===== src/rtl/button_event_gen.sv =====
// ---------------------------------------------------------------------------
// button_event_gen
//
// Purpose:
//   Converts the clean, debounced level of one button into single-cycle UI
//   events for the calendar control FSM:
//     - short press : released before the long-press threshold
//     - long press  : threshold reached while still held
//     - auto-repeat : periodic pulse while held after a long press (optional)
//   All outputs are registered.
//
// Configuration macro:
//   AUTO_REPEAT_EN - when defined, repeat_pulse fires every REPEAT_CYCLES
//                    after long_press while the button stays held. When
//                    undefined, repeat_pulse is constant 0 and REPEAT_CYCLES
//                    has no effect.
//
// Parameters:
//   LONG_CYCLES    hold time in clk cycles that qualifies a long press (>=2)
//   REPEAT_CYCLES  auto-repeat period in clk cycles (>=2)
//   CNT_W          hold counter width, must hold max(LONG,REPEAT)-1
//
// Ports:
//   clk           in   system clock, rising edge
//   reset         in   asynchronous, active-high reset
//   temiz_sinyal  in   debounced button level, 1 = pressed
//   enable        in   1 = detect events, 0 = force idle
//   short_press   out  1-cycle pulse on release before the threshold
//   long_press    out  1-cycle pulse when the threshold is reached
//   repeat_pulse  out  1-cycle auto-repeat pulse (AUTO_REPEAT_EN only)
//   held          out  level, 1 while a press is being tracked
// ---------------------------------------------------------------------------
module button_event_gen #(
  parameter int LONG_CYCLES   = 50_000_000,
  parameter int REPEAT_CYCLES = 10_000_000,
  parameter int CNT_W         = 32
) (
  input  logic clk,
  input  logic reset,
  input  logic temiz_sinyal,
  input  logic enable,
  output logic short_press,
  output logic long_press,
  output logic repeat_pulse,
  output logic held
);

  typedef enum logic [1:0] {
    IDLE      = 2'd0,
    PRESSED   = 2'd1,
    LONG_HELD = 2'd2
  } state_t;

  localparam logic [CNT_W-1:0] LONG_LAST   = CNT_W'(LONG_CYCLES - 1);
  localparam logic [CNT_W-1:0] REPEAT_LAST = CNT_W'(REPEAT_CYCLES - 1);

  state_t           state;
  logic [CNT_W-1:0] counter;
  logic             lvl_q;
  logic             rise;

  // Only a fresh 0->1 transition starts a press; a level that is already
  // high (after enable returns, for example) never does.
  assign rise = temiz_sinyal & ~lvl_q;

  // Previous-level register keeps tracking even while enable is low, so a
  // button held across re-enable is not mistaken for a new press.
  always_ff @(posedge clk or posedge reset) begin
    if (reset) begin
      lvl_q <= 1'b0;
    end else begin
      lvl_q <= temiz_sinyal;
    end
  end

  // Press-tracking FSM. Pulses default to 0 each cycle so every event is a
  // single-cycle pulse; held mirrors whether the next state is not IDLE.
  // Release is tested before the threshold, so a release landing on the
  // threshold edge wins.
  always_ff @(posedge clk or posedge reset) begin
    if (reset) begin
      state        <= IDLE;
      counter      <= '0;
      short_press  <= 1'b0;
      long_press   <= 1'b0;
      repeat_pulse <= 1'b0;
      held         <= 1'b0;
    end else begin
      short_press  <= 1'b0;
      long_press   <= 1'b0;
      repeat_pulse <= 1'b0;
      if (!enable) begin
        state   <= IDLE;
        counter <= '0;
        held    <= 1'b0;
      end else begin
        case (state)
          IDLE: begin
            counter <= '0;
            if (rise) begin
              state <= PRESSED;
              held  <= 1'b1;
            end else begin
              held  <= 1'b0;
            end
          end
          PRESSED: begin
            if (!temiz_sinyal) begin
              state       <= IDLE;
              counter     <= '0;
              short_press <= 1'b1;
              held        <= 1'b0;
            end else if (counter == LONG_LAST) begin
              state      <= LONG_HELD;
              counter    <= '0;
              long_press <= 1'b1;
              held       <= 1'b1;
            end else begin
              counter <= counter + 1'b1;
              held    <= 1'b1;
            end
          end
          LONG_HELD: begin
            if (!temiz_sinyal) begin
              state   <= IDLE;
              counter <= '0;
              held    <= 1'b0;
            end else begin
              held <= 1'b1;
`ifdef AUTO_REPEAT_EN
              // Counter wraps at the repeat period, so it never runs past
              // its terminal value.
              if (counter == REPEAT_LAST) begin
                counter      <= '0;
                repeat_pulse <= 1'b1;
              end else begin
                counter <= counter + 1'b1;
              end
`else
              // Without auto-repeat the counter parks at zero while held.
              counter <= (REPEAT_LAST == '0) ? '0 : '0;
`endif
            end
          end
          default: begin
            state   <= IDLE;
            counter <= '0;
            held    <= 1'b0;
          end
        endcase
      end
    end
  end

endmodule


===== config.mk =====
export PLATFORM = ihp-sg13g2
export DESIGN_NAME = button_event_gen
export DESIGN_NICKNAME = d
export VERILOG_FILES = /design/src/rtl/button_event_gen.sv
export SDC_FILE = /design/constraint.sdc
export NUM_CORES = 1
export LEC_CHECK = 0
export BUFFER_PORTS_ARGS = -buffer_cell sg13g2_buf_2
export CORE_MARGIN = 25
export CORE_UTILIZATION = 30
export CTS_BUF_LIST = sg13g2_buf_4 sg13g2_buf_8 sg13g2_buf_16
export DETAILED_ROUTE_END_ITERATION = 10
export GPL_TIMING_DRIVEN = 0
export SYNTH_ARGS = -nofsm -noshare
export SYNTH_HDL_FRONTEND = slang
export SYNTH_SLANG_ARGS = --single-unit

===== constraint.sdc =====
create_clock -name clk -period 1.7 [get_ports clk]
set_clock_uncertainty 0.15 [all_clocks]
set_input_delay 0.085 -clock clk [delete_from_list [all_inputs] [get_ports clk]]
set_output_delay 0.085 -clock clk [all_outputs]
set_load 0.05 [all_outputs]

==> flow_summary.ini, run 1 <==
[layout]
register_area_mm2 = 0.001871
num-fill-cells = 729
layout_cell_share_with_drive_strength_beyond_1_pct = 10.92
final_cells = 238
most-common-layout-cells = sg13g2_nor2_1 (37), sg13g2_dfrbpq_1 (33), sg13g2_buf_1 (18)
nets = 242
mostFrequentLayoutCell = sg13g2_nor2_1
multi_input_gate_area_in_the_final_layout_mm2 = 0.001506
insertedDiodeCount = 0
area_growth_pct = 9.721

[logic_synthesis]
synth_flop_cell = sg13g2_dfrbpq_1
syn_avg_cell_area_um2 = 17.12
synth-seq-area-share_pct = 53.05
netlist-cell-type-count = 28
synth_seq_cells = 38
ys.warnings.count = 1
cell_area_after_synthesis_mm2 = 0.003509
synthCells = 205
mappedNetlistNets = 209

[routing]
drt-vias-per-instance = 6.286
detailroute.via_count = 1496
first_iter_violations = 71
detailroute.wirelength.metal4_um = 209
route.final.wire_length_um = 5403
detail_route.wl_per_cell_um = 22.70
wl_metal3_um = 2443
top_layer_used = Metal4
detail_route.wirelength.metal2_um = 2750
antenna_violating_nets_remaining = 0
detail_route.drc_violations = 0
drt_first_pass_iters = 4

[setup_path]
arrival_time_of_the_worst_setup_path_ns = 1.54
worst_r2r_startpoint = counter[10]$_DFF_PP0_
endpoint_kind = flop
startpoint_type = flop
critical_path_peak_fanout = 8
category_of_the_most_critical_setup_path = reg -> reg
reg2reg_slack_ns = 0.12
terminus_of_the_critical_flop_to_flop_path = counter[31]$_DFF_PP0_
timing.reg2reg.worst_path_depth = 7
worstPathRequired_ns = 1.66
cp-startpoint = counter[10]$_DFF_PP0_

[floorplanning]
die_height_um = 158.2
well_tap_count = 0
die-width_um = 158.2
total_die_area_mm2 = 0.02501
core-area_mm2 = 0.01138
number_of_standard_cell_rows_in_the_floorplan = 28
initial_utilization_pct = 30.84
io_pins = 8

[grt]
grt_max_degree = 9
grt_usage_pct = 3.338
grt_first_pass_wirelength_um = 9180
grt_remaining_overflow = 0
grt_antenna_before_repair = 0
grt_pass1_vias = 1535

[place]
place_congestion = 0.4467
portBuffers = 6
place_worst_setup_slack_ns = -0.0007565
placed_cells = 222
dp.final_hpwl_um = 3918

[status]
outcome = finished clean

[clock_network]
ctsLongestPathBuffers = 2
cts_buffers = 9
path_clk_slew_ns = 0.04
cts_tree = built
clk-insertion-delay-late_ns = 0.23
cts_htree_levels = 3
clock-sinks = 38
cts_root_buffer = sg13g2_buf_4

[sta]
rsz0062_at_grt = false
worstMarginPinSlew_ns = 0.3310
timing.final.ws_setup_ns = 0.1170
setup-violations-final = 0
fanout_violations = 0
timing.max_slew.rel_slack_pct = 86.80
period_minus_slack_ns = 1.583
achievable-frequency_ghz = 0.6317
final_hold_violating_endpoints = 0
report.final.slew_viol_count = 0
fin_setup_tns_ns = 0
timing.final.crit_share_pct = 93.12

[pwr]
power.static_leakage_nw = 484.1
power.density_cell_area_mw_per_mm2 = 426.8
ir_drop_mv = 2.604

[run]
timing.max_cap.violations = 0

[hold_path]
worst_hold_path_type = in -> async
[logic make-up after synthesis]
| family | after synthesis | synth area share, % |
|---|---|---|
| other | 1 | 0.2068 |
| flip-flops | 38 | 53.05 |
| AO/OA/AOI/OAI | 9 | 2.844 |
| buffers and inverters | 19 | 3.826 |
| multiplexers | 1 | 0.5171 |
| AND/OR/NAND/NOR | 111 | 28.80 |
| XOR/XNOR | 26 | 10.75 |
[final cells by class]
class	instances	share of cell area [%]
multi-input combinational	147	39.11
buffer	8	1.932
clock buffer	9	3.393
timing repair buffer	22	4.948
clock inverter	2	0.2828
inverter	11	1.555
tie	1	0.1885
sequential	38	48.59
[worst max-delay path, cell delays in order, from the launching register on]
cell,delay [ns]
sg13g2_dfrbpq_2,0.21
sg13g2_and4_1,0.20
sg13g2_nand4_1,0.16
sg13g2_buf_4,0.12
sg13g2_buf_2,0.11
sg13g2_nor4_2,0.23
sg13g2_nand3_1,0.14
sg13g2_mux2_1,0.16
[Yosys cell counts, drive strengths merged (2+ instances only)]
cell | number | share of area, %
nand3 | 9 | 2.3
nor4 | 12 | 4.3
dfrbpq | 38 | 53
a21oi | 4 | 1.0
a221oi | 2 | 0.83
nand2 | 12 | 2.5
a21o | 2 | 0.72
nor2 | 37 | 7.7
and2 | 7 | 1.8
xor2 | 10 | 4.1
xnor2 | 16 | 6.6
and4 | 3 | 1.2
buf | 8 | 2.1
nand2b | 2 | 0.52
nand4 | 12 | 3.7
inv | 11 | 1.7
nor2b | 2 | 0.52
nor3 | 9 | 2.3
or2 | 3 | 0.78
[repair_timing]
| item | in CTS | in global routing |
|---|---|---|
| gates resized for setup | 0 | 6 |
| endpoints found under the hold margin | 5 | 0 |
| setup endpoints to repair | 1 | 10 |
| cloned | 0 | 0 |
| setup buffers | 0 | 3 |
| pin swaps | 1 | 4 |
| hold buffers | 2 | 0 |
[per-stage QoR]
stage	power [mW]	utilization (%)	hold WS [ns]	cell area (µm²)
6_report	1.643	33.83	0.09674	3850
5_1_grt	1.698	33.83	0.09313	3850
4_1_cts	1.658	33.55	0.09178	3818
3_5_place_dp	1.260	32.02	0.05439	3643
3_3_place_gp	1.256	31.31	0.05218	3563
2_1_floorplan	1.246	-	-0.03277	3509
[per-layer routing]
metal   vias up  GRT usage [%]
Metal4        0        0.03715
Metal5        -              0
Metal3       33          5.435
Metal1      791              -
Metal2      672          8.192
[registers in the layout, indices dropped and copies added (netlist names)]
name,cells
counter,32
state,2
long_press,1
short_press,1
lvl_q,1
held,1
[how the worst max path moves through the flow]
stage                     slack [ns]                    end  cells past startpoint
after global placement          0.14  counter[21]$_DFF_PP0_                      6
after global routing           0.004  counter[31]$_DFF_PP0_                      7
after detailed placement     -0.0008  counter[31]$_DFF_PP0_                      7
final                           0.12  counter[31]$_DFF_PP0_                      7
after CTS                      0.002  counter[31]$_DFF_PP0_                      7
after floorplan                 0.35  counter[31]$_DFF_PP0_                      6
[power by group]
group | switching (mW) | internal (mW)
Sequential | 0.00160 | 1.21
Combinational | 0.0250 | 0.0109
Clock | 0.198 | 0.197
Total | 0.224 | 1.42
Note: power is estimated with default switching activity, not from simulation.
==> inputs of run 2 (changes only) <==
Settings changed: MAX_ROUTING_LAYER set to Metal4.
==> run 2 against run 1 <==
  * Critical endpoint unchanged
  * Setup slack gained 0.0060 ns
  * Die area unchanged
  * Utilization stayed put
  * Maximum frequency rose by 0.38%
  * Critical path type unchanged
  * Critical path depth did not move
  * Hold slack gained 0.00061 ns
  * Flip-flop and latch count did not move
  * Power increased by 0.26%
  * Non-clock buffer count is the same
  * Design area did not move
  * Sequential power barely moved
==> flow_summary.ini, run 2 (synthesis gave the netlist of run 1 again) <==
[layout]
largest_register_ff_count = 32
num-fill-cells = 729
nets = 242
final_cell_area_mm2 = 0.003850
most-common-layout-cells = sg13g2_nor2_1 (37), sg13g2_dfrbpq_1 (33), sg13g2_buf_1 (18)
insertedDiodeCount = 0
layout_cell_share_with_drive_strength_beyond_1_pct = 10.92
largest_registers = counter: 32 flops, state: 2 flops
final_cells = 238
area_growth_pct = 9.721
regMostFlops = counter
final_core_util_pct = 33.83
mostFrequentLayoutCell = sg13g2_nor2_1

[sta]
fanout_violations = 0
rsz0062_at_grt = false
timing.max_slew.rel_slack_pct = 86.87
final_hold_violating_endpoints = 0
fin_setup_tns_ns = 0
timing.final.ws_setup_ns = 0.1230
period_minus_slack_ns = 1.577
worstMarginPinSlew_ns = 0.3291
achievable-frequency_ghz = 0.6341
timing.hold.ws_ns = 0.09735
timing.final.crit_share_pct = 92.77
report.final.slew_viol_count = 0
setup-violations-final = 0

[place]
place_worst_setup_slack_ns = -0.0007565
placedInstanceArea_mm2 = 0.003643
dp.final_hpwl_um = 3918
placed_cells = 222
portBuffers = 6
place_congestion = 0.5445

[grt]
grt_remaining_overflow = 0
gr-max-usage-layer = Metal2
grt_first_pass_wirelength_um = 9194
grt_antenna_before_repair = 0
grt.metal3_usage_pct = 5.449
grt_pass1_vias = 1540
grt_max_degree = 9
groute.layer.metal4.usage_pct = 0.03715
grt_usage_pct = 4.635
grt.metal2_usage_pct = 8.174

[routing]
first_iter_violations = 78
drt_first_pass_iters = 4
drt-vias-per-instance = 6.231
antenna_violating_nets_remaining = 0
detail_route.wl_per_cell_um = 22.74
detail_route.drc_violations = 0
route.final.wire_length_um = 5411
detailroute.via_count = 1483

[floorplanning]
die_height_um = 158.2
initial_utilization_pct = 30.84
core-area_mm2 = 0.01138
total_die_area_mm2 = 0.02501
number_of_standard_cell_rows_in_the_floorplan = 28
io_pins = 8
die-width_um = 158.2
well_tap_count = 0

[clock_network]
cts_buffers = 9
ctsLongestPathBuffers = 2
clk-insertion-delay-late_ns = 0.23
clock-sinks = 38
cts_root_buffer = sg13g2_buf_4
path_clk_slew_ns = 0.04
cts_htree_levels = 3
cts_tree = built

[setup_path]
worst_path_dominant_cell_family = simple AND/OR/NAND/NOR gates
category_of_the_most_critical_setup_path = reg -> reg
arrival_time_of_the_worst_setup_path_ns = 1.54
endpoint_kind = flop
critPathMaxStageDelay_ns = 0.23
startpoint_type = flop
crit_slowest_cell = sg13g2_nor4_2
critical_path_peak_fanout = 8
worstPathRequired_ns = 1.67
path_buf_inv = 2
worstPathCellList = and4_1, nand4_1, buf_4, buf_2, nor4_2, nand3_1, mux2_1

[pwr]
power.static_leakage_nw = 484.1
power.density_cell_area_mw_per_mm2 = 427.9
ir_drop_mv = 2.603
pnr_total_power_mw = 1.648

[run]
timing.max_cap.violations = 0

[status]
outcome = finished clean

[hold_path]
worst_hold_path_type = in -> async
## run 2: worst paths after layout
check / cells after the start / end / slack, ns / from
min in group clk: 1 / held$_DFF_PP0_ / 0.11 / lvl_q$_DFF_PP0_
worst min register to register: 1 / held$_DFF_PP0_ / 0.11 / lvl_q$_DFF_PP0_
worst max-delay path: 7 / counter[31]$_DFF_PP0_ / 0.12 / counter[9]$_DFF_PP0_
worst max register to register: 7 / counter[31]$_DFF_PP0_ / 0.12 / counter[9]$_DFF_PP0_
worst min-delay path: 3 / short_press$_DFF_PP0_ / 0.1 / reset
max in group asynchronous: 4 / counter[22]$_DFF_PP0_ / 0.94 / reset
## run 2: cell type report
type	instances	area (µm²)	area share [%]
Tie cell	1	7.258	0.1885
Sequential cell	38	1871	48.59
Multi-Input combinational cell	147	1506	39.11
Timing Repair Buffer	22	190.5	4.948
Inverter	11	59.88	1.555
Buffer	8	74.39	1.932
Clock buffer	9	130.6	3.393
Clock inverter	2	10.89	0.2828
## run 2: routing by layer
layer	up-vias	routed length (µm)
Metal2	664	2885
Metal4	0	135
Metal3	28	2390
Metal5	-	0
Metal1	791	-
## run 2: power breakdown
group	switching (mW)	internal, mW
clock network	0.202	0.197
registers	0.00164	1.21
logic	0.0254	0.0109
## run 2: worst min-delay path, cell delays in order
cell          delay [ns]
sg13g2_buf_2        0.06
sg13g2_inv_1        0.06
sg13g2_buf_1        0.15
## run 2: repair_timing
item | CTS | global route
pin swaps | 1 | 4
resized for setup | 0 | 6
endpoints found under the setup margin | 1 | 10
hold endpoints to repair | 5 | 0
hold buffers | 2 | 0
setup buffers | 0 | 3
==> inputs of run 3 (changes only) <==
--- a/config.mk
+++ b/config.mk
@@ -7,2 +7,3 @@
 export LEC_CHECK = 0
+export ABC_CLOCK_PERIOD_IN_PS = 1700
 export BUFFER_PORTS_ARGS = -buffer_cell sg13g2_buf_2
@@ -14,2 +15,3 @@
 export MAX_ROUTING_LAYER = Metal4
+export PLACE_DENSITY = 0.42
 export SYNTH_ARGS = -nofsm -noshare
==> constraint.sdc (replaced) <==
create_clock -name clk -period 1.7 [get_ports clk]
set_clock_uncertainty 0.15 [all_clocks]
set_input_delay 0.255 -clock clk [delete_from_list [all_inputs] [get_ports clk]]
set_output_delay 0.255 -clock clk [all_outputs]
set_load 0.05 [all_outputs]
==> run 3 against run 2 <==
  * Design area about the same
  * Sequential share of layout area is essentially flat
  * Sequential power barely moved
  * Wire length up 12%
  * First-iteration DRC count shrank 72%
  * Power rose by 0.36%
  * Critical endpoint is now counter[30]$_DFF_PP0_
==> flow_summary.ini, run 3 (synthesis gave the netlist of run 1 again) <==
[layout]
final_cells = 238
largest_register_ff_count = 32
regMostFlops = counter
largest_registers = counter: 32 flops, state: 2 flops
area_growth_pct = 9.669
num-fill-cells = 758
nets = 242
multi_input_gate_area_in_the_final_layout_mm2 = 0.001506
layout_cell_share_with_drive_strength_beyond_1_pct = 11.34
most-common-layout-cells = sg13g2_nor2_1 (37), sg13g2_dfrbpq_1 (33), sg13g2_buf_1 (18)
mostFrequentLayoutCell = sg13g2_nor2_1
insertedDiodeCount = 0
register_area_mm2 = 0.001871

[clock_network]
cts_htree_levels = 3
path_clk_slew_ns = 0.04
clk-insertion-delay-late_ns = 0.22
ctsLongestPathBuffers = 2
cts_root_buffer = sg13g2_buf_4
clock-sinks = 38
cts_tree = built
cts_buffers = 9

[setup_path]
startpoint_type = flop
crit_slowest_cell = sg13g2_dfrbpq_2
endpoint_kind = flop
critical_path_peak_fanout = 8
category_of_the_most_critical_setup_path = reg -> reg
worstPathCellList = and4_1, nand4_1, buf_4, buf_4, nor4_2, buf_2, nand3_1, a21oi_1
worstPathRequired_ns = 1.65
arrival_time_of_the_worst_setup_path_ns = 1.50
path_buf_inv = 3
crit_top_cell = sg13g2_buf_4
critPathMaxStageDelay_ns = 0.22
worst_path_dominant_cell_family = simple AND/OR/NAND/NOR gates

[routing]
detail_route.wirelength.metal2_um = 3305
detailroute.wirelength.metal4_um = 93
drt_first_pass_iters = 4
route.final.wire_length_um = 6070
wl_metal3_um = 2671
detail_route.drc_violations = 0
drt-vias-per-instance = 6.143
detail_route.wl_per_cell_um = 25.50
antenna_violating_nets_remaining = 0
detailroute.via_count = 1462
first_iter_violations = 22

[sta]
setup-violations-final = 0
achievable-frequency_ghz = 0.6461
worstMarginPinSlew_ns = 0.3397
fanout_violations = 0
timing.max_slew.rel_slack_pct = 86.45
rsz0062_at_grt = false
timing.hold.ws_ns = 0.04720
final_hold_violating_endpoints = 0
timing.final.crit_share_pct = 91.04
report.final.slew_viol_count = 0
period_minus_slack_ns = 1.548

[floorplanning]
well_tap_count = 0
number_of_standard_cell_rows_in_the_floorplan = 28
initial_utilization_pct = 30.84
core-area_mm2 = 0.01138
die-width_um = 158.2
io_pins = 8
total_die_area_mm2 = 0.02501
die_height_um = 158.2

[status]
outcome = finished clean

[pwr]
pwr-share-comb_pct = 2.1
ir_drop_mv = 2.665
power.density_cell_area_mw_per_mm2 = 429.7
power.internal_mw = 1.417
sequentialPowerShare_pct = 73.3
power.switching_fraction_pct = 14.27
p_sw_uw = 236.0
power.share.clock_pct = 24.6
power.static_leakage_nw = 478.5

[place]
place_congestion = 0.5106
placed_cells = 222
dp.final_hpwl_um = 4370
portBuffers = 6

[grt]
grt_first_pass_wirelength_um = 9820
grt_antenna_before_repair = 0
grt_pass1_vias = 1536
grt_remaining_overflow = 0
grt_usage_pct = 5.023
grt_max_degree = 9

[hold_path]
worst_hold_path_type = in -> reg

[run]
timing.max_cap.violations = 0
-- run 3: tightest hold or removal path, cell delays in order --
cell and delay, ns:
sg13g2_buf_2 0.07, sg13g2_inv_1 0.03, sg13g2_nor3_1 0.03
-- run 3: metal layers --
metal	GRT usage, %	vias up	part of all wire [%]
Metal1	-	793	-
Metal2	8.991	658	54
Metal3	5.835	11	44
Metal4	0	0	1.5
Metal5	-	-	0
-- run 3: path summary, 6_finish.rpt --
kind	from	cells past startpoint	end	slack (ns)
worst max register to register	counter[8]$_DFF_PP0_	8	counter[30]$_DFF_PP0_	0.15
worst min-delay path	enable	3	short_press$_DFF_PP0_	0.05
worst min register to register	lvl_q$_DFF_PP0_	1	held$_DFF_PP0_	0.13
worst max-delay path	counter[8]$_DFF_PP0_	8	counter[30]$_DFF_PP0_	0.15
max in group asynchronous	reset	4	long_press$_DFF_PP0_	0.82
min in group asynchronous	reset	3	counter[25]$_DFF_PP0_	0.27
-- run 3: timing repair --
action,CTS,global route
setup endpoints to repair,9,3
hold endpoints to repair,1,0
hold buffers,1,0
setup buffers,2,2
pin swaps,2,4
gates resized for setup,0,7
-- run 3: area by class of cell --
type	count	area share, %
inverter	11	1.556
clock buffer	9	3.395
buffer	8	1.933
timing repair buffer	22	4.903
clock inverter	2	0.2829
sequential	38	48.61
multi-input combinational	147	39.13
tie	1	0.1886
-- run 3: stage by stage --
stage	util, %	setup WS, ns	TNS [ns]	area [µm²]	power [mW]
detailed placement	32.02	-0.09816	-0.7869	3643	1.261
floorplan	-	0.3468	0	3509	1.246
finish	33.82	0.1523	0	3848	1.654
CTS	33.55	0.03006	0	3818	1.670
global route	33.82	0.002146	0	3848	1.708
global placement	31.31	0.03624	0	3563	1.258
-- run 3: power groups by stage --
stage | Combinational (mW) | Clock (mW) | Sequential (mW)
floorplan | 0.0175 | 0 | 1.23
global placement | 0.0306 | 0 | 1.23
detailed placement | 0.0348 | 0 | 1.23
CTS | 0.0364 | 0.423 | 1.21
global route | 0.0401 | 0.458 | 1.21
finish | 0.0351 | 0.407 | 1.21
